This design was run with modified .lib files in place of the original ASAP7 PDK's. Gate delays, capacitances and power were changed (see the excerpt below), so these are not the results of the original ASAP7. The PDK's .lef, .gds and wire RC files are unchanged.

File: config.mk
export PLATFORM = asap7
export DESIGN_NAME = hwlp_ctrl
export DESIGN_NICKNAME = d
export VERILOG_FILES = /design/src/rtl/hwlp_ctrl.sv
export SDC_FILE = /design/constraint.sdc
export NUM_CORES = 1
export LEC_CHECK = 0
export ABC_AREA = 0
export ABC_CLOCK_PERIOD_IN_PS = 820
export BUFFER_PORTS_ARGS = -buffer_cell BUFx4_ASAP7_75t_R
export CORE_MARGIN = 3
export CORE_UTILIZATION = 40
export CORNER = WC
export DETAILED_ROUTE_END_ITERATION = 8
export PLACE_DENSITY = 0.7
export SYNTH_ARGS = -nofsm -noshare
export SYNTH_HDL_FRONTEND = slang
export SYNTH_SLANG_ARGS = --single-unit
export WC_NLDM_LIB_FILES = /design/modified/asap7sc7p5t_AO_RVT_SS_nldm_211120.lib /design/modified/asap7sc7p5t_INVBUF_RVT_SS_nldm_220122.lib /design/modified/asap7sc7p5t_OA_RVT_SS_nldm_211120.lib /design/modified/asap7sc7p5t_SIMPLE_RVT_SS_nldm_211120.lib /design/modified/asap7sc7p5t_SEQ_RVT_SS_nldm_220123.lib
File: constraint.sdc
# times in ps, capacitances in fF
create_clock -name clk_i -period 820 [get_ports clk_i]
set_input_delay 123 -clock clk_i [delete_from_list [all_inputs] [get_ports clk_i]]
set_output_delay 123 -clock clk_i [all_outputs]
set_load 0.5 [all_outputs]
File: src/rtl/hwlp_ctrl.sv
// hwlp_ctrl: hardware-loop nest sequencer producing one IV tuple per cycle,
// with last/end flags and an RF enable that stays high through a drain window.
module hwlp_ctrl #(
    parameter int N_LP         = 2,
    parameter int NBIT_LP_IV   = 8,
    parameter int HWLP_RF_SIZE = 4
) (
    input  logic                         clk_i,
    input  logic                         rst_n_i,
    input  logic                         start_i,
    input  logic                         clear_i,
    input  logic                         stall_i,
    input  logic [N_LP*NBIT_LP_IV-1:0]   lp_init_i,
    input  logic [N_LP*NBIT_LP_IV-1:0]   lp_bound_i,
    input  logic [N_LP*NBIT_LP_IV-1:0]   lp_stride_i,
    output logic                         rf_en_o,
    output logic                         hwlp_valid_o,
    output logic [N_LP*NBIT_LP_IV-1:0]   loop_vars_o,
    output logic [N_LP-1:0]              end_condition_lp_o,
    output logic                         end_lp_o,
    output logic                         busy_o,
    output logic                         done_o
);
    localparam int W  = NBIT_LP_IV;
    localparam int DW = (HWLP_RF_SIZE > 2) ? $clog2(HWLP_RF_SIZE) : 1;

    typedef enum logic [1:0] {IDLE, RUN, DRAIN} state_t;

    state_t                   r_state, w_next;
    logic [N_LP-1:0][W-1:0]   r_iv, r_init, r_bound, r_stride, w_iv_next, w_stride_in;
    logic [N_LP-1:0]          w_last, w_step, w_init_ge;
    logic [DW-1:0]            r_drain;
    logic                     r_done, w_run, w_valid, w_end, w_drain_end;

    for (genvar k = 0; k < N_LP; k++) begin : g_lp
        localparam logic [N_LP-1:0] LOW = N_LP'((64'd1 << k) - 64'd1);
        // sum in W+1 bits so an overflowing step counts as the last value
        assign w_last[k]      = ({1'b0, r_iv[k]} + {1'b0, r_stride[k]}) >= {1'b0, r_bound[k]};
        assign w_step[k]      = &(w_last | ~LOW);
        assign w_iv_next[k]   = w_step[k] ? (w_last[k] ? r_init[k] : r_iv[k] + r_stride[k]) : r_iv[k];
        assign w_stride_in[k] = (lp_stride_i[k*W +: W] == '0) ? W'(1) : lp_stride_i[k*W +: W];
        assign w_init_ge[k]   = lp_init_i[k*W +: W] >= lp_bound_i[k*W +: W];
    end

    assign w_run       = r_state == RUN;
    assign w_valid     = w_run && !stall_i;
    assign w_end       = w_valid && (&w_last);
    assign w_drain_end = (r_state == DRAIN) && (r_drain == DW'(HWLP_RF_SIZE - 2));

    assign rf_en_o            = r_state != IDLE;
    assign busy_o             = r_state != IDLE;
    assign hwlp_valid_o       = w_valid;
    assign loop_vars_o        = w_run ? r_iv : '0;
    assign end_condition_lp_o = w_valid ? w_last : '0;
    assign end_lp_o           = w_end;
    assign done_o             = r_done;

    always_comb begin
        w_next = r_state;
        if (clear_i)
            w_next = IDLE;
        else if (r_state == IDLE && start_i)
            w_next = (|w_init_ge) ? DRAIN : RUN;
        else if (w_end)
            w_next = DRAIN;
        else if (w_drain_end)
            w_next = IDLE;
    end

    always_ff @(posedge clk_i or negedge rst_n_i) begin
        if (!rst_n_i) begin
            r_state  <= IDLE;
            r_iv     <= '0;
            r_init   <= '0;
            r_bound  <= '0;
            r_stride <= '0;
            r_drain  <= '0;
            r_done   <= 1'b0;
        end else begin
            r_state <= w_next;
            r_done  <= w_drain_end && !clear_i;
            r_drain <= (r_state == DRAIN) ? r_drain + 1'b1 : '0;
            if (r_state == IDLE && start_i && !clear_i) begin
                r_init   <= lp_init_i;
                r_bound  <= lp_bound_i;
                r_stride <= w_stride_in;
                r_iv     <= lp_init_i;
            end else if (w_valid && !w_end) begin
                r_iv <= w_iv_next;
            end
        end
    end
endmodule
File: asap7_excerpts/config.mk
# Excerpt of asap7/config.mk
# The design's config.mk overrides what is set with ?=.
export DONT_USE_CELLS          = *x1p*_ASAP7* *xp*_ASAP7*
export DONT_USE_CELLS          += SDF* ICG*
export IO_PLACER_H             ?= M4
export IO_PLACER_V             ?= M5
export PLACE_DENSITY ?= 0.60
export MIN_ROUTING_LAYER       ?= M2
export MIN_CLK_ROUTING_LAYER   ?= M4
export MAX_ROUTING_LAYER       ?= M7
File: asap7_excerpts/tech.lef
# Excerpt of asap7/lef/asap7_tech_1x_201209.lef
LAYER M2
  TYPE ROUTING ;
  DIRECTION HORIZONTAL ;
  WIDTH 0.018 ;
  PITCH 0.045 0.036 ;
END M2
LAYER M3
  TYPE ROUTING ;
  DIRECTION VERTICAL ;
  PITCH 0.036 ;
  WIDTH 0.018 ;
END M3
LAYER M4
  TYPE ROUTING ;
  DIRECTION HORIZONTAL ;
  PITCH 0.048 ;
  WIDTH 0.024 ;
END M4
LAYER M5
  TYPE ROUTING ;
  DIRECTION VERTICAL ;
  PITCH 0.048 ;
  WIDTH 0.024 ;
END M5
LAYER M6
  TYPE ROUTING ;
  DIRECTION HORIZONTAL ;
  PITCH 0.064 ;
  WIDTH 0.032 ;
END M6
LAYER M7
  TYPE ROUTING ;
  DIRECTION VERTICAL ;
  PITCH 0.064 ;
  WIDTH 0.032 ;
  TYPE ROUTING ;
  DIRECTION VERTICAL ;
END M7
# Excerpt of asap7/lef/asap7sc7p5t_28_R_1x_220121a.lef
SITE asap7sc7p5t
  CLASS CORE ;
  SIZE 0.054 BY 0.270 ;
END asap7sc7p5t
File: asap7_excerpts/setRC.tcl
# Excerpt of asap7/setRC.tcl
# Resistance in kohm and capacitance in fF, per um of wire. Final timing uses extracted values instead.
set_layer_rc -layer M2 -resistance 4.62311E-02 -capacitance 1.84542E-01
set_layer_rc -layer M3 -resistance 3.63251E-02 -capacitance 1.53955E-01
set_layer_rc -layer M4 -resistance 2.03083E-02 -capacitance 1.89434E-01
set_layer_rc -layer M5 -resistance 1.93005E-02 -capacitance 1.71593E-01
set_layer_rc -layer M6 -resistance 1.18619E-02 -capacitance 1.76146E-01
set_layer_rc -layer M7 -resistance 1.25311E-02 -capacitance 1.47030E-01
set_wire_rc -signal -resistance 3.23151E-02 -capacitance 1.73323E-01
set_wire_rc -clock -resistance 5.13971E-02 -capacitance 1.44549E-01
File: asap7_excerpts/modified/cells.lib
/* modified .lib (not the original values) */
/* Excerpt of the modified library that the flow read. It holds, for a selection of cell families,
   the type with the most total area after synthesis of the first run. Some cells of the worst setup
   path after layout of the first run are included. Some of that path's arcs have their delay table,
   with only the index points near the path's slews and loads. Of an arc's conditions, only those
   that set its delay on the path are kept. Further tables are examples, with their first few index
   points only. All files have the units and conditions of the first. Other cells, attributes and
   tables are omitted. */
/* /design/modified/asap7sc7p5t_AO_RVT_SS_nldm_211120.lib (modified) */
library (asap7sc7p5t_AO_RVT_SS_nldm_211120) {
  delay_model : table_lookup;
  capacitive_load_unit (1,ff);
  leakage_power_unit : "1pW";
  time_unit : "1ps";
  voltage_unit : "1V";
  nom_voltage : 0.63;
  lu_table_template (delay_template_7x7_x1) {
    variable_1 : input_net_transition;
    variable_2 : total_output_net_capacitance;
  }
  power_lut_template (power_template_7x7_x1) {
    variable_1 : input_transition_time;
    variable_2 : total_output_net_capacitance;
  }
  cell (AO21x1_ASAP7_75t_R) {
    area : 0.08748;
    leakage_power () {
      value : 1771.08;
    }
    pin (Y) {
      direction : output;
      function : "(A1 * A2) + (B)";
      internal_power () {
        related_pin : "B";
        when : "(!A1 * !A2)";
        rise_power (power_template_7x7_x1) {
          index_1 ("5, 10");
          index_2 ("0.72, 1.44, 2.88");
          values ( \
            "0.0858701, 0.088687, 0.0908398", \
            "0.0833827, 0.0863087, 0.0886649" \
          );
        }
      }
    }
    pin (A1) {
      direction : input;
      capacitance : 0.473346;
    }
    pin (A2) {
      direction : input;
      capacitance : 0.485992;
    }
    pin (B) {
      direction : input;
      capacitance : 0.48681;
    }
  }
  cell (AO32x2_ASAP7_75t_R) {
    area : 0.13122;
    pin (Y) {
      direction : output;
      function : "(A1 * A2 * A3) + (B1 * B2)";
      timing () {
        related_pin : "A3";
        timing_sense : positive_unate;
        timing_type : combinational;
        when : "(A1 * A2 * B1 * !B2)";
        cell_fall (delay_template_7x7_x1) {
          index_1 ("20, 40, 80");
          index_2 ("2.88, 5.76");
          values ( \
            "72.6743, 83.6474", \
            "78.2502, 89.2103", \
            "89.2555, 100.24" \
          );
        }
      }
    }
    pin (A1) {
      direction : input;
      capacitance : 0.43535;
    }
    pin (A2) {
      direction : input;
      capacitance : 0.352641;
    }
    pin (A3) {
      direction : input;
      capacitance : 0.396101;
    }
    pin (B1) {
      direction : input;
      capacitance : 0.383613;
    }
    pin (B2) {
      direction : input;
      capacitance : 0.343445;
    }
  }
}
/* /design/modified/asap7sc7p5t_INVBUF_RVT_SS_nldm_220122.lib (modified) */
library (asap7sc7p5t_INVBUF_RVT_SS_nldm_211120) {
  lu_table_template (delay_template_7x7_x1) {
    variable_1 : input_net_transition;
    variable_2 : total_output_net_capacitance;
  }
  cell (BUFx2_ASAP7_75t_R) {
    area : 0.0729;
    leakage_power () {
      value : 2206.5;
    }
    pin (Y) {
      direction : output;
      function : "A";
    }
    pin (A) {
      direction : input;
      capacitance : 0.66858;
    }
  }
  cell (BUFx6f_ASAP7_75t_R) {
    area : 0.1458;
    pin (Y) {
      direction : output;
      function : "A";
      timing () {
        related_pin : "A";
        timing_sense : positive_unate;
        timing_type : combinational;
        cell_fall (delay_template_7x7_x1) {
          index_1 ("20, 40");
          index_2 ("2.88, 5.76");
          values ( \
            "36.5864, 40.8845", \
            "45.3248, 49.6522" \
          );
        }
      }
    }
    pin (A) {
      direction : input;
      capacitance : 1.4774;
    }
  }
  cell (INVx1_ASAP7_75t_R) {
    area : 0.04374;
    leakage_power () {
      value : 1018.31;
    }
    pin (Y) {
      direction : output;
      function : "!A";
    }
    pin (A) {
      direction : input;
      capacitance : 0.752396;
    }
  }
  cell (INVx2_ASAP7_75t_R) {
    area : 0.05832;
    pin (Y) {
      direction : output;
      function : "!A";
      timing () {
        related_pin : "A";
        timing_sense : negative_unate;
        timing_type : combinational;
        cell_fall (delay_template_7x7_x1) {
          index_1 ("20, 40, 80, 160");
          index_2 ("1.44, 2.88");
          values ( \
            "16.343, 21.6667", \
            "22.0426, 29.4541", \
            "29.7559, 40.2879", \
            "40.0429, 54.5515" \
          );
        }
      }
    }
    pin (A) {
      direction : input;
      capacitance : 1.44217;
    }
  }
}
/* /design/modified/asap7sc7p5t_OA_RVT_SS_nldm_211120.lib (modified) */
library (asap7sc7p5t_OA_RVT_SS_nldm_211120) {
  lu_table_template (delay_template_7x7_x1) {
    variable_1 : input_net_transition;
    variable_2 : total_output_net_capacitance;
  }
  cell (OA211x2_ASAP7_75t_R) {
    area : 0.11664;
    leakage_power () {
      value : 3838.47;
    }
    pin (Y) {
      direction : output;
      function : "(A1 * B * C) + (A2 * B * C)";
      timing () {
        related_pin : "A1";
        timing_sense : positive_unate;
        timing_type : combinational;
        cell_fall (delay_template_7x7_x1) {
          index_1 ("20, 40");
          index_2 ("1.44, 2.88, 5.76");
          values ( \
            "47.5258, 53.0746, 61.8451", \
            "51.7664, 57.3195, 66.149" \
          );
        }
      }
    }
    pin (A1) {
      direction : input;
      capacitance : 0.402741;
    }
    pin (A2) {
      direction : input;
      capacitance : 0.428449;
    }
    pin (B) {
      direction : input;
      capacitance : 0.324798;
    }
    pin (C) {
      direction : input;
      capacitance : 0.333889;
    }
  }
}
/* /design/modified/asap7sc7p5t_SIMPLE_RVT_SS_nldm_211120.lib (modified) */
library (asap7sc7p5t_SIMPLE_RVT_SS_nldm_211120) {
  lu_table_template (delay_template_7x7_x1) {
    variable_1 : input_net_transition;
    variable_2 : total_output_net_capacitance;
  }
  power_lut_template (power_template_7x7_x1) {
    variable_1 : input_transition_time;
    variable_2 : total_output_net_capacitance;
  }
  cell (AND2x2_ASAP7_75t_R) {
    area : 0.08748;
    leakage_power () {
      value : 3974.89;
    }
    pin (Y) {
      direction : output;
      function : "(A * B)";
      timing () {
        related_pin : "A";
        timing_sense : positive_unate;
        timing_type : combinational;
        cell_rise (delay_template_7x7_x1) {
          index_1 ("5, 10");
          index_2 ("1.44, 2.88");
          values ( \
            "31.4481, 37.7538", \
            "33.0328, 39.3354" \
          );
        }
      }
    }
    pin (A) {
      direction : input;
      capacitance : 0.398271;
    }
    pin (B) {
      direction : input;
      capacitance : 0.436445;
    }
  }
  cell (MAJx2_ASAP7_75t_R) {
    area : 0.13122;
    leakage_power () {
      value : 4062.88;
    }
    pin (Y) {
      direction : output;
      function : "(A * B) + (A * C) + (B * C)";
      timing () {
        related_pin : "A";
        timing_sense : positive_unate;
        timing_type : combinational;
        cell_rise (delay_template_7x7_x1) {
          index_1 ("5, 10");
          index_2 ("1.44, 2.88");
          values ( \
            "32.6613, 38.7275", \
            "34.2325, 40.2818" \
          );
        }
      }
    }
    pin (A) {
      direction : input;
      capacitance : 0.722644;
    }
    pin (B) {
      direction : input;
      capacitance : 1.3601;
    }
    pin (C) {
      direction : input;
      capacitance : 1.14741;
    }
  }
  cell (NAND2x1_ASAP7_75t_R) {
    area : 0.08748;
    leakage_power () {
      value : 1468.66;
    }
    pin (Y) {
      direction : output;
      function : "(!A) + (!B)";
    }
    pin (A) {
      direction : input;
      capacitance : 0.943397;
    }
    pin (B) {
      direction : input;
      capacitance : 0.942933;
    }
  }
  cell (NAND2x2_ASAP7_75t_R) {
    area : 0.1458;
    pin (Y) {
      direction : output;
      function : "(!A) + (!B)";
      timing () {
        related_pin : "B";
        timing_sense : negative_unate;
        timing_type : combinational;
        cell_rise (delay_template_7x7_x1) {
          index_1 ("20, 40, 80");
          index_2 ("1.44, 2.88");
          values ( \
            "24.966, 31.7194", \
            "32.809, 41.7043", \
            "43.752, 55.6974" \
          );
        }
      }
    }
    pin (A) {
      direction : input;
      capacitance : 1.82704;
    }
    pin (B) {
      direction : input;
      capacitance : 1.94917;
    }
  }
  cell (NOR2x1_ASAP7_75t_R) {
    area : 0.08748;
    leakage_power () {
      value : 2664.48;
    }
    pin (Y) {
      direction : output;
      function : "(!A * !B)";
      timing () {
        related_pin : "A";
        timing_sense : negative_unate;
        timing_type : combinational;
        cell_rise (delay_template_7x7_x1) {
          index_1 ("5, 10");
          index_2 ("0.72, 1.44");
          values ( \
            "12.9686, 17.2932", \
            "14.4864, 18.8431" \
          );
        }
      }
      internal_power () {
        related_pin : "B";
        rise_power (power_template_7x7_x1) {
          index_1 ("5, 10, 20");
          index_2 ("0.72, 1.44");
          values ( \
            "0.1719, 0.174402", \
            "0.167292, 0.170292", \
            "0.163573, 0.166015" \
          );
        }
      }
    }
    pin (A) {
      direction : input;
      capacitance : 1.25987;
    }
    pin (B) {
      direction : input;
      capacitance : 1.28058;
    }
  }
  cell (OR2x2_ASAP7_75t_R) {
    area : 0.08748;
    leakage_power () {
      value : 2774.79;
    }
    pin (Y) {
      direction : output;
      function : "(A) + (B)";
      timing () {
        related_pin : "B";
        timing_sense : positive_unate;
        timing_type : combinational;
        cell_fall (delay_template_7x7_x1) {
          index_1 ("20, 40, 80");
          index_2 ("1.44, 2.88");
          values ( \
            "58.1923, 66.0438", \
            "67.5543, 75.3436", \
            "82.3971, 90.535" \
          );
        }
      }
    }
    pin (A) {
      direction : input;
      capacitance : 0.425731;
    }
    pin (B) {
      direction : input;
      capacitance : 0.438139;
    }
  }
  cell (TIEHIx1_ASAP7_75t_R) {
    area : 0.04374;
    leakage_power () {
      value : 2.20061;
    }
    pin (H) {
      direction : output;
      function : "1";
    }
  }
  cell (XNOR2x1_ASAP7_75t_R) {
    area : 0.17496;
    pin (Y) {
      direction : output;
      function : "(A * B) + (!A * !B)";
      timing () {
        related_pin : "B";
        timing_sense : positive_unate;
        timing_type : combinational;
        when : "A";
        cell_fall (delay_template_7x7_x1) {
          index_1 ("20, 40, 80, 160");
          index_2 ("0.72, 1.44, 2.88");
          values ( \
            "42.4822, 47.6339, 56.9765", \
            "51.6158, 56.7196, 66.0646", \
            "64.6078, 69.8408, 79.4427", \
            "82.1203, 87.7888, 97.5806" \
          );
        }
      }
    }
    pin (A) {
      direction : input;
      capacitance : 1.23986;
    }
    pin (B) {
      direction : input;
      capacitance : 1.24771;
    }
  }
  cell (XNOR2x2_ASAP7_75t_R) {
    area : 0.16038;
    leakage_power () {
      value : 6658.32;
    }
    pin (Y) {
      direction : output;
      function : "(A * B) + (!A * !B)";
    }
    pin (A) {
      direction : input;
      capacitance : 0.80295;
    }
    pin (B) {
      direction : input;
      capacitance : 0.764324;
    }
  }
}
/* /design/modified/asap7sc7p5t_SEQ_RVT_SS_nldm_220123.lib (modified) */
library (asap7sc7p5t_SEQ_RVT_SS_nldm_220123) {
  lu_table_template (delay_template_7x7) {
    variable_1 : input_net_transition;
    variable_2 : total_output_net_capacitance;
  }
  power_lut_template (passive_power_template_7x1) {
    variable_1 : input_transition_time;
  }
  cell (DFFASRHQNx1_ASAP7_75t_R) {
    area : 0.37908;
    leakage_power () {
      value : 5646.19;
    }
    pin (QN) {
      direction : output;
      function : "IQN";
      timing () {
        related_pin : "CLK";
        timing_sense : non_unate;
        timing_type : rising_edge;
        cell_fall (delay_template_7x7) {
          index_1 ("20, 40, 80");
          index_2 ("1.44, 2.88, 5.76");
          values ( \
            "113.323, 130.225, 154.674", \
            "121.539, 138.453, 162.885", \
            "134.691, 151.606, 176.063" \
          );
        }
      }
    }
    pin (CLK) {
      direction : input;
      capacitance : 0.381904;
      internal_power () {
        when : "(!D * !RESETN * !SETN * !QN)";
        rise_power (passive_power_template_7x1) {
          index_1 ("5, 10");
          values ( \
            "0.2059, 0.204375" \
          );
        }
      }
    }
    pin (D) {
      direction : input;
      capacitance : 0.464474;
    }
    pin (RESETN) {
      direction : input;
      capacitance : 0.619542;
    }
    pin (SETN) {
      direction : input;
      capacitance : 0.903241;
    }
    ff (IQN,IQNN) {
      clear : "!SETN";
      clocked_on : "CLK";
      next_state : "!D";
      preset : "!RESETN";
    }
  }
}
(results with the modified .lib)
# Use of the excerpt's cells after synthesis of the first run
[synth_cell_usage]
columns = ["cell_type", "count", "area_um2"]
rows = [
  ["DFFASRHQNx1", 61, 23.124],
  ["AO21x1", 49, 4.287],
  ["NOR2x1", 46, 4.024],
  ["MAJx2", 24, 3.149],
  ["AND2x2", 35, 3.062],
  ["XNOR2x2", 19, 3.047],
  ["INVx1", 47, 2.056],
  ["NAND2x1", 22, 1.925],
  ["OR2x2", 17, 1.487],
  ["BUFx2", 18, 1.312],
  ["OA211x2", 8, 0.933],
  ["XNOR2x1", 3, 0.525],
  ["AO32x2", 1, 0.131],
  ["TIEHIx1", 1, 0.044],
  ["other types (33)", 141, 17.992],
  ["total", 492, 67.097],
]

# Cell delays on the worst setup path of the routed design of the first run
# With extracted wires. A load is pins plus wire; the timer also models wire resistance, so a delay can differ from the table's value at that load.
[layout_launch]
path_type = "register to output"
launch_clock_arrival_ps = 123.7
[layout_arcs]
columns = ["cell_type", "arc", "edges", "wire_delay_in_ps", "in_slew_ps", "fanout", "load_fF", "cell_delay_ps"]
rows = [
  ["DFFASRHQNx1", "CLK->QN", "rise->fall", 0.0, 38.6, 2, 2.06, 128.2],
  ["XNOR2x1", "B->Y", "fall->fall", 0.1, 62.1, 2, 1.57, 64.8],
  ["OR5x1", "D->Y", "fall->fall", 0.2, 41.6, 3, 2.53, 137.3],
  ["AO32x2", "A3->Y", "fall->fall", 0.3, 69.2, 3, 2.93, 86.4],
  ["XNOR2x1", "B->Y", "fall->fall", 0.3, 34.3, 2, 1.22, 52.5],
  ["OR2x2", "B->Y", "fall->fall", 0.1, 32.2, 2, 1.06, 61.8],
  ["AO221x2", "B2->Y", "fall->fall", 0.1, 25.2, 4, 2.94, 70.2],
  ["OA211x2", "A1->Y", "fall->fall", 0.4, 34.6, 2, 2.59, 55.0],
  ["NAND2x2", "B->Y", "fall->rise", 0.2, 27.7, 2, 2.40, 32.9],
  ["INVx2", "A->Y", "rise->fall", 0.3, 43.6, 2, 2.10, 26.2],
  ["BUFx6f", "A->Y", "fall->fall", 0.2, 27.6, 1, 1.07, 37.2],
]
[layout_capture]
arrival_time_ps = 878.6
required_ps = 697.0
slack_ps = -181.6

(results with the modified .lib)
==> results of run 1 <==
## power groups by stage
stage	logic, mW	clock network (mW)	registers [mW]
final	0.336	0.0637	0.106
after global routing	0.349	0.0669	0.108
after CTS	0.334	0.0644	0.106
after detailed placement	0.326	0	0.108
after global placement	0.322	0	0.107
after floorplan	0.249	0	0.112
## flip-flops by register name (all words and copies together), names as in the netlist
register	count
r_iv	16
r_bound	16
done_o	1
r_state	2
r_drain	2
r_stride	16
r_init	8
## cells in the final DEF, fill, tap and decap left out, drive strengths merged, types with 7 or more instances in the layout
| cell type | netlist | final |
|---|---|---|
| AND4 | 7 | 7 |
| OR3 | 12 | 12 |
| BUF | 25 | 158 |
| OAI21 | 8 | 8 |
| NOR2 | 46 | 46 |
| MAJ | 24 | 24 |
| AOI21 | 7 | 7 |
| DFFASRHQN | 61 | 61 |
| AND2 | 37 | 37 |
| NAND2 | 22 | 22 |
| AO21 | 50 | 50 |
| TIEHI | 1 | 61 |
| XNOR2 | 22 | 22 |
| XOR2 | 13 | 13 |
| AND3 | 19 | 19 |
| OA21 | 9 | 9 |
| OR2 | 20 | 20 |
| AO221 | 10 | 10 |
| INV | 47 | 50 |
| OA211 | 8 | 8 |
## stage by stage
step           setup WS (ps)  setup TNS (ps)  hold slack (ps)  instance area [µm²]
2_1_floorplan          -92.0           -1123             89.4                 69.8
3_3_place_gp           -60.1            -703             95.9                 83.2
3_5_place_dp           -69.6           -1017              101                 83.2
4_1_cts                 -185           -1464             20.3                 85.7
5_1_grt                 -209           -1738             16.5                 85.7
6_report                -182           -1353             22.1                 85.7
## critical path, stage by stage, from the launching register on
cell	delay, ps
DFFASRHQNx1	128
XNOR2x1	65
OR5x1	137
AO32x2	86
XNOR2x1	53
OR2x2	62
AO221x2	70
OA211x2	55
NAND2x2	33
INVx2	26
BUFx6f	37
## synthesized netlist by cell type, types with 3 or more instances
cell / number / area [µm²]
DFFASRHQNx1: 61 / 23.1
XNOR2x1: 3 / 0.525
BUFx3: 6 / 0.525
AO22x1: 5 / 0.656
AND3x1: 19 / 1.66
AND2x2: 35 / 3.06
AND4x1: 6 / 0.612
XOR2x2: 13 / 2.08
NAND2x1: 22 / 1.92
BUFx2: 18 / 1.31
AOI211x1: 5 / 0.875
AO21x1: 49 / 4.29
NOR2x1: 46 / 4.02
AO221x1: 9 / 1.31
OR3x1: 12 / 1.05
OAI21x1: 8 / 0.933
MAJx2: 24 / 3.15
AOI21x1: 7 / 0.816
OA21x2: 9 / 0.919
XNOR2x2: 19 / 3.05
AO32x1: 4 / 0.467
OR2x2: 17 / 1.49
OA211x2: 8 / 0.933
OA33x2: 5 / 0.729
OA22x2: 4 / 0.583
OR4x1: 4 / 0.408
INVx1: 47 / 2.06
## worst min-delay path by stage
stage | startpoint | to | slack (ps) | cells past startpoint
floorplan | rst_n_i | done_o | 89 | 0
global placement | r_init[5] | r_init[5] | 96 | 1
global route | rst_n_i | r_drain[1] | 16 | 1
finish | rst_n_i | done_o | 22 | 1
detailed placement | r_init[5] | r_init[5] | 101 | 1
CTS | rst_n_i | r_iv[5] | 20 | 1
## final cells by class
class / count / area [µm²] / share of cell area, %
repair buffers: 145 / 13.3 / 15.5
flip-flops and latches: 61 / 23.1 / 27.0
inverters: 47 / 2.10 / 2.45
multi-input cells: 358 / 40.0 / 46.7
clock buffers: 13 / 1.65 / 1.92
clock inverters: 3 / 0.131 / 0.153
well taps: 94 / 2.74 / 3.20
tie cells: 61 / 2.67 / 3.11
## repair_timing
action / CTS / global route
endpoints found under the hold margin: 0 / 0
pin swaps: 20 / 9
gates resized for setup: 17 / 2
setup buffers: 4 / 0
setup endpoints to repair: 20 / 20
## layer usage
metal	GRT usage (%)	wire length, µm	up-vias
M1	-	-	2009
M2	12.1	626	2886
M3	11.3	828	302
M4	2.85	214	54
M5	1.69	68	0
M6	0	0	0
M7	0	0	-
## cells by family after synthesis
| logic type | count (synthesis) |
|---|---|
| compound gates | 125 |
| xor+xnor | 35 |
| fa+ha+maj | 26 |
| buf+inv | 72 |
| flops | 61 |
| other cells | 1 |
| simple gates | 172 |
==> impl_results.md, run 1 <==
* Area share of and/or/nand/nor cells after synthesis at 23.5%
* Core Rows at 47
* Setup slack, reg-to-reg at -70 ps
* Post-synthesis adder-cell area fraction at 5.30%
* Skew-Pair Late Insertion Delay at 126 ps
* Total power at 0.506 mW
* Largest family of logic cells by synthesized area: simple AND/OR/NAND/NOR gates
* Gate Count Post-Synth at 492
* Via count at 5251
* Overflow after GRT at 0
* Max IR drop VDD at 1.65 mV
* Antenna Violating Nets Remaining at 0
* #FFs+latches synth at 61
* CP max FO at 4
* CTS sink cnt at 61
* Yosys Warn Count at 1
* Max-cap violations at 0
* Placed wire-length estimate at 1410 µm
* Num CTS Buffers at 9
* IO buf count at 75
* Routability cong. at 0.571
* Routed length per instance at 2.22 µm
* Hold violation count in the final report at 0
* Fin crit share at 122%
* DRT iter0 DRCs at 82
* Htree depth at 3
* Achievable Freq at 0.998 GHz
* Mapped Area at 67.1 µm²
* Starting density of the core at 41.0%
* Status: complete, but fails checks
* Placed Cells at 763
* Slew @ Worst Pin at 216 ps
* Seq pwr share at 21.0%
* Clk pwr share at 12.6%
* Post-synthesis compound-gate area fraction at 22.1%
* Number of fillers in the final layout at 866
* Die Width at 19.0 µm
* Root buffer selected by CTS: BUFx4
* Clock Skews at 9.61 ps
* Net Sw Power at 0.179 mW
* Hold_buf cts at 0
* Critical R2R Launch: r_stride[3]
* First-pass GRT wire length at 2620 µm
* Net Sw Frac at 35.3%
* # diodes at 0
* Setup violators final at 20
* Cell area power density at 5910 nW/µm²
* Final Max Tran Viols at 0
* Pint at 0.326 mW
* XOR/XNOR share of the synthesized area at 8.43%
* R2R depth at 12
* Leakage at 1320 nW
* Violated checks: negative setup slack
* Crit Path Class: reg2out
* Critical path launch point: r_stride[3]
* Synth Area per Inst at 0.136 µm²
* Max-slew headroom at 32.4%
* TritonRoute pass-1 iters at 4
* Worst setup SP type: flip-flop
* HP Class: in2async
* Prevailing post-synth register cell: DFFASRHQNx1
* Pin count of the biggest net entering global routing at 38
* Clock-pin transition on the worst setup and hold timing paths at 39 ps
* CTS tree: done
* Die area at 359 µm²
* Post-route insts no fill at 782
* Logic gate share of total power at 66.4%
* Die height at 19.0 µm
* Area grow syn2layout at 27.8%
* All-Layer GR Usage at 5.73%
* CP Capture Type: output port
* Post-DR vias/cell at 6.71
* Post-route DRC violation count at 0
* Crit path DAT at 879 ps
* Worst R2R End: r_iv[9]
* Setup crit end: end_lp_o
* Seq/Total Area, Yosys at 34.5%
* Ports at 76
* Core box area at 164 µm²
* Post-layout util at 52.3%
* Vias in the first global route at 4943
* Cell variety after synth at 47
* Async SR Flop Fraction at 100%
* Min Clock Period, post-route at 1002 ps
* Req. time, crit path at 697 ps
* WL final at 1740 µm
* Max Root-Sink Buffers at 2
* Ratio of cells with drive above 1 in the final layout at 45.9%
* PnR worst setup slack at -182 ps
* RSZ-0062 raised after global routing: yes
* Net total in the final layout at 738
No activity file was read; power rests on OpenSTA's default activity.
==> run 2, diff against run 1 <==
- BUFFER_PORTS_ARGS: -buffer_cell BUFx4_ASAP7_75t_R -> -buffer_cell BUFx2_ASAP7_75t_R
(results with the modified .lib)
==> impl_results.md, run 2 (synthesis gave the netlist of run 1 again) <==
* Most frequent cells in the layout: BUFx2, DFFASRHQNx1, TIEHIx1
* Setup TNS Final at -1416 ps (-63.3 ps)
* Hold violation count in the final report at 0 (unchanged)
* Slew @ Worst Pin at 244 ps (+27.3 ps)
* Max Root-Sink Buffers at 2 (unchanged)
* Max IR drop VDD at 1.61 mV (-2.2%)
* Die height at 19.0 µm (unchanged)
* Skew-Pair Late Insertion Delay at 127 ps (about the same)
* Critical R2R Launch: r_stride[3]
* Max-cap violations at 0 (unchanged)
* DRT iter0 DRCs at 90 (+9.8%)
* Achievable Freq at 0.992 GHz (-0.63%)
* Setup violators final at 20 (unchanged)
* Die area at 359 µm² (unchanged)
* Root buffer selected by CTS: BUFx4
* Largest stage delay, worst path at 140 ps (+2 ps)
* TritonRoute pass-1 iters at 2 (-2)
* Cell mode on critical path: XNOR2x1
* Final Max Tran Viols at 0 (unchanged)
* All-Layer GR Usage at 5.83% (+0.10 points)
* IO buf count at 75 (unchanged)
* Seq pwr share at 21.5% (+0.5 points)
* Area after DPL at 80.3 µm² (-3.4%)
* CTS sink cnt at 61 (unchanged)
* Status: complete, but fails checks
* Clock-pin transition on the worst setup and hold timing paths at 42 ps (+3 ps)
* Clock Skews at 10.8 ps (+1.15 ps)
* Total power at 0.496 mW (-2.1%)
* Violated checks: negative setup slack
* Pin count of the biggest net entering global routing at 34 (-11%)
* Antenna Violating Nets Remaining at 0 (unchanged)
* CP Cell Sequence: XNOR2x1 > OR5x1 > AO32x2 > XNOR2x1 > OR2x2 > AO221x2 > OA211x2 > NAND2x2 > INVx2 > BUFx3
* Post-layout util at 50.7% (-1.6 points)
* Worst path slowest cell: OR5x1
* Vias in the first global route at 5063 (+2.4%)
* Overflow after GRT at 0 (unchanged)
* Ports at 76 (unchanged)
* Min Clock Period, post-route at 1008 ps (+6.37 ps)
* CP Capture Type: output port
* Setup slack, reg-to-reg at -81 ps (-11 ps)
* # diodes at 0 (unchanged)
* CP delay by family, top: simple AND/OR/NAND/NOR gates
* Cell area power density at 5970 nW/µm² (+1.0%)
* Pint at 0.314 mW (-3.8%)
* Core box area at 164 µm² (unchanged)
* Via count at 5315 (+1.2%)
* Htree depth at 3 (unchanged)
* Largest registers: r_bound: 16 flops, r_iv: 16 flops, r_stride: 16 flops
* Post-route DRC violation count at 0 (unchanged)
* Die Width at 19.0 µm (unchanged)
* Worst setup SP type: flip-flop
* Critical path depth at 10 (unchanged)
* Ratio of cells with drive above 1 in the final layout at 45.4% (-0.53 points)
* Hold WS at 10.5 ps (-11.7 ps)
* CTS tree: done
* Fin crit share at 123% (+0.78 points)
* Number of fillers in the final layout at 908 (+4.8%)
* Net Sw Power at 0.181 mW (+1.1%)
* Logic gate share of total power at 67.0% (+0.6 points)
* Starting density of the core at 41.0% (unchanged)
* PnR worst setup slack at -188 ps (-6.37 ps)
* Crit Path Class: reg2out
* WL final at 1780 µm (+2.4%)
* Num CTS Buffers at 9 (unchanged)
* Clk pwr share at 11.4% (-1.2 points)
* Net Sw Frac at 36.4% (+1.1 points)
* Commonest non-fill, non-tap cell in the layout: BUFx2
* Post-DR vias/cell at 6.82 (+1.6%)
* Area grow syn2layout at 23.8%
* Max-slew headroom at 23.8% (-8.5 points)
* Worst R2R End: r_iv[9]
* HP Class: in2async
* R2R depth at 11 (-1)
* CP max FO at 4 (unchanged)
* Crit path DAT at 885 ps (+6 ps)
* Core Rows at 47 (unchanged)
* Req. time, crit path at 697 ps (about the same)
* RSZ-0062 raised after global routing: yes
* Post-route cell area at 83.1 µm² (-3.1%)
* Routability cong. at 0.565 (-1.1%)
* Critical path buffer and inverter count at 2 (unchanged)
* Routed length per instance at 2.28 µm (+2.8%)
* Leakage at 1220 nW (-7.3%)
* Placed wire-length estimate at 1410 µm (-0.45%)
* First-pass GRT wire length at 2690 µm (+2.7%)
* Net total in the final layout at 735 (-0.41%)
==> run 2: cell count changes in the layout (fill, tap and decap cells not counted) <==
cell and change:
NAND2x1 +2, BUFx4f -1, NAND2x2 -2, INVx3 +1, BUFx8 -2, BUFx2 +64
BUFx6f -2, BUFx4 -72, NOR2x2 +1, BUFx3 +8
==> run 2: power groups by stage <==
stage	Clock, mW	Sequential [mW]	Combinational (mW)
4_1_cts	0.0574	0.107	0.325
6_report	0.0568	0.107	0.332
2_1_floorplan	0	0.112	0.249
3_3_place_gp	0	0.107	0.311
5_1_grt	0.0598	0.108	0.344
3_5_place_dp	0	0.108	0.314
==> run 2: through the flow <==
step | cells | setup slack [ps]
after global routing | 779 | -210
final | 779 | -188
after global placement | 755 | -50.3
after CTS | 776 | -185
after floorplan | 552 | -92.0
after detailed placement | 755 | -56.0
==> run 2: metal layers <==
metal / track usage (%) / routed length [µm] / vias up
M3: 11.5 / 847 / 322
M2: 12.2 / 631 / 2942
M6: 0 / 0 / 0
M4: 2.83 / 232 / 47
M1: - / - / 2004
M7: 0 / 0 / -
M5: 1.89 / 68 / 0
==> run 2: worst reg2reg max path, stage delays in order, from the launching register on <==
cell         delay (ps)
DFFASRHQNx1         130
XNOR2x1              64
OR5x1               140
AO32x2               88
XNOR2x1              52
OR2x2                61
AO221x2              71
OR2x6                68
AND2x4               40
BUFx6f               42
AOI21x1              45
AO221x1              64
==> run 2: cell type report <==
type,count,area [µm²],share of cell area [%]
well taps,94,2.74,3.30
multi-input cells,359,40.1,48.2
clock inverters,4,0.204,0.246
flip-flops and latches,61,23.1,27.8
inverters,47,2.10,2.53
repair buffers,141,10.8,13.0
clock buffers,12,1.37,1.65
tie cells,61,2.67,3.21
==> run 2: what timing repair did <==
action,CTS,global route
pin swaps,18,4
setup buffers,5,2
hold buffers,0,0
gates resized for setup,17,6
cloned,0,1
setup endpoints to repair,20,20
==> run 2: how the worst max path moves through the flow <==
stage | from | end
2_1_floorplan | r_iv[0] | r_iv[9]
3_3_place_gp | r_stride[2] | end_lp_o
3_5_place_dp | r_stride[1] | end_lp_o
4_1_cts | r_stride[3] | end_lp_o
5_1_grt | r_stride[3] | end_lp_o
6_report | r_stride[3] | end_lp_o
==> run 3, diff against run 2 <==
- ABC_AREA: 0 -> 1
- PLACE_DENSITY: 0.7 -> 0.69
(results with the modified .lib)
==> impl_results.md, run 3 <==
* M2 Track Usage GR at 14.6% (+2.4 points)
* Seq/Total Area, Yosys at 31.9% (-2.6 points)
* HP Class: in2async
* Net Sw Frac at 48.6% (+12 points)
* CTS tree: done
* Ratio of cells with drive above 1 in the final layout at 25.7% (-20 points)
* Max Root-Sink Buffers at 2 (unchanged)
* M3 GRT Util at 10.6% (-0.95 points)
* Multi-input gate area at 48.6 µm² (+21%)
* Number of fillers in the final layout at 1074 (+18%)
* Hold violation count in the final report at 0 (unchanged)
* Core box area at 200 µm² (+22%)
* CP Capture Type: output port
* GRT M4 Usage at 1.94% (-0.89 points)
* Core Rows at 52 (+11%)
* Antenna Violating Nets Remaining at 0 (unchanged)
* Wire length on M4 at 241 µm (+3.9%)
* Htree depth at 3 (unchanged)
* IO buf count at 75 (unchanged)
* Via count at 6532 (+23%)
* Post-layout util at 49.0% (-1.8 points)
* Placed wire-length estimate at 1640 µm (+17%)
* CP max FO at 2 (-2)
* Num CTS Buffers at 9 (unchanged)
* Seq pwr share at 20.6% (-0.9 points)
* Layer with the highest usage: M2
* WL final at 2050 µm (+15%)
* Cell area power density at 6220 nW/µm² (+4.3%)
* First-pass GRT wire length at 3120 µm (+16%)
* Cell variety after synth at 35 (-26%)
* Max-slew headroom at 15.9% (-8.0 points)
* Die Width at 20.3 µm (+7.2%)
* Achievable Freq at 1.12 GHz (+13%)
* Max-cap violations at 0 (unchanged)
* Yosys Warn Count at 1 (unchanged)
* CTS sink cnt at 69 (+13%)
* Top cells by area, synth: DFFASRHQNx1, OAI21x1, NOR2x1
* TritonRoute pass-1 iters at 4 (+2)
* Starting density of the core at 41.0% (about the same)
* Violated checks: negative setup slack
* Synth area leader: DFFASRHQNx1
* M2 WL at 846 µm (+34%)
* Async SR Flop Fraction at 100% (unchanged)
* Clk pwr share at 8.7% (-2.7 points)
* Net total in the final layout at 919 (+25%)
* R2R depth at 17 (+6)
* Area grow syn2layout at 19.4%
* Clock-pin transition on the worst setup and hold timing paths at 41 ps (about the same)
* Routability cong. at 0.554 (-1.8%)
* #FFs+latches synth at 69 (+13%)
* Synth Area per Inst at 0.122 µm² (-11%)
* Post-route insts no fill at 972 (+25%)
* Setup slack, reg-to-reg at 2 ps (+83 ps)
* Post-DR vias/cell at 6.72 (-1.5%)
* Hold_buf cts at 0 (unchanged)
* Die area at 413 µm² (+15%)
* Crit path DAT at 771 ps (-114 ps)
* Setup violators final at 3 (-85%)
* Slew @ Worst Pin at 269 ps (+25.5 ps)
* Req. time, crit path at 697 ps (about the same)
* Worst setup SP type: flip-flop
* Final Max Tran Viols at 0 (unchanged)
* Ports at 76 (unchanged)
* Most frequent cells in the layout: BUFx2, INVx1, OAI21x1
* Prevailing post-synth register cell: DFFASRHQNx1
* Routed length per instance at 2.11 µm (-7.7%)
* Min Clock Period, post-route at 894 ps (-114 ps)
* Status: complete, but fails checks
* Area occupied by registers at 26.2 µm² (+13%)
* Root buffer selected by CTS: BUFx4
* Most common cell in the netlist: INVx1
* Vias in the first global route at 5785 (+14%)
* PnR worst setup slack at -73.8 ps (+114 ps)
* Post-route DRC violation count at 0 (unchanged)
* Die height at 20.3 µm (+7.2%)
* Max IR drop VDD at 1.65 mV (+2.0%)
* Net Sw Power at 0.296 mW (+64%)
* All-Layer GR Usage at 5.92% (+0.091 points)
* Gate Count Post-Synth at 675 (+37%)
* Pint at 0.312 mW (-0.54%)
* Synth top cells by count: INVx1, OAI21x1, NOR2x1
* Pin count of the biggest net entering global routing at 45 (+32%)
* # diodes at 0 (unchanged)
* DRT iter0 DRCs at 148 (+64%)
* Fin crit share at 109% (-14 points)
* DR WL M3 at 888 µm (+4.8%)
* Logic gate share of total power at 70.7% (+3.7 points)
* Hold WS at 25.5 ps (+15.0 ps)
* Placed Cells at 930 (+23%)
* Commonest non-fill, non-tap cell in the layout: BUFx2
* Clock Skews at 8.64 ps (-2.12 ps)
* Mapped Area at 82.0 µm² (+22%)
* Leakage at 1390 nW (+14%)
* RSZ-0062 raised after global routing: yes
* Skew-Pair Late Insertion Delay at 126 ps (about the same)
* Crit Path Class: reg2out
* Share of the synthesized area in the top cell type at 31.9% (-2.6 points)
* Overflow after GRT at 0 (unchanged)
[run 3: logic make-up after synthesis]
logic type	count (synthesis)	synth area share (%)
compound gates	251	34.2
xor+xnor	6	1.17
fa+ha+maj	3	0.658
buf+inv	147	9.22
flops	69	31.9
other cells	1	0.0533
simple gates	198	22.8
[run 3: layout make-up]
cell class	instances	area share, %
Sequential cell	69	26.7
Clock inverter	3	0.134
Multi-Input combinational cell	459	49.6
Inverter	122	5.73
Timing Repair Buffer	134	10.4
Tap cell	104	3.10
Tie cell	69	3.08
Clock buffer	12	1.26
[run 3: power groups by stage]
stage	Sequential [mW]	Combinational [mW]	Clock, mW
2_1_floorplan	0.125	0.346	0
3_3_place_gp	0.128	0.398	0
3_5_place_dp	0.128	0.400	0
4_1_cts	0.126	0.422	0.0536
5_1_grt	0.128	0.453	0.0560
6_report	0.126	0.431	0.0529
[run 3: worst paths after layout]
kind                                       from      endpoint
worst max-delay path                r_stride[9]      end_lp_o
worst min-delay path                    rst_n_i   r_stride[9]
worst max register to register      r_stride[9]       r_iv[7]
worst min register to register       r_state[1]    r_state[1]
max in group asynchronous               rst_n_i    r_init[14]
min in group clk_i              lp_stride_i[14]  r_stride[14]
[run 3: through the flow]
stage | area, µm² | worst slack, ps | total power, mW | TNS (ps)
finish | 98.0 | -73.8 | 0.609 | -208
global route | 98.0 | -106 | 0.637 | -485
CTS | 97.0 | -74.6 | 0.601 | -199
detailed placement | 94.0 | -5.33 | 0.528 | -14.5
global placement | 94.0 | 7.09 | 0.526 | 0
floorplan | 85.2 | -8.31 | 0.472 | -16.7
[run 3: timing repair]
action,in CTS,in global routing
gates resized for setup,9,8
setup buffers,18,8
pin swaps,16,11
endpoints found under the setup margin,10,19
cloned,0,1
[run 3: worst max-delay path: stages, from the launching register on]
cell	delay, ps
DFFASRHQNx1	132
INVx2	42
FAx1	117
BUFx2	71
NAND2x1	25
OA21x2	34
OAI21x1	14
AOI21x1	23
OAI21x1	21
NOR2x1	18
OAI21x1	20
AOI21x1	33
OAI21x1	31
INVx2	25
BUFx3	37
[run 3: layer usage]
metal  share of wire [%]  up-vias
M1                     -     2538
M3                    43      382
M4                    12       54
M5                   3.6        2
M7                     0        -
M2                    41     3556
M6                     0        0
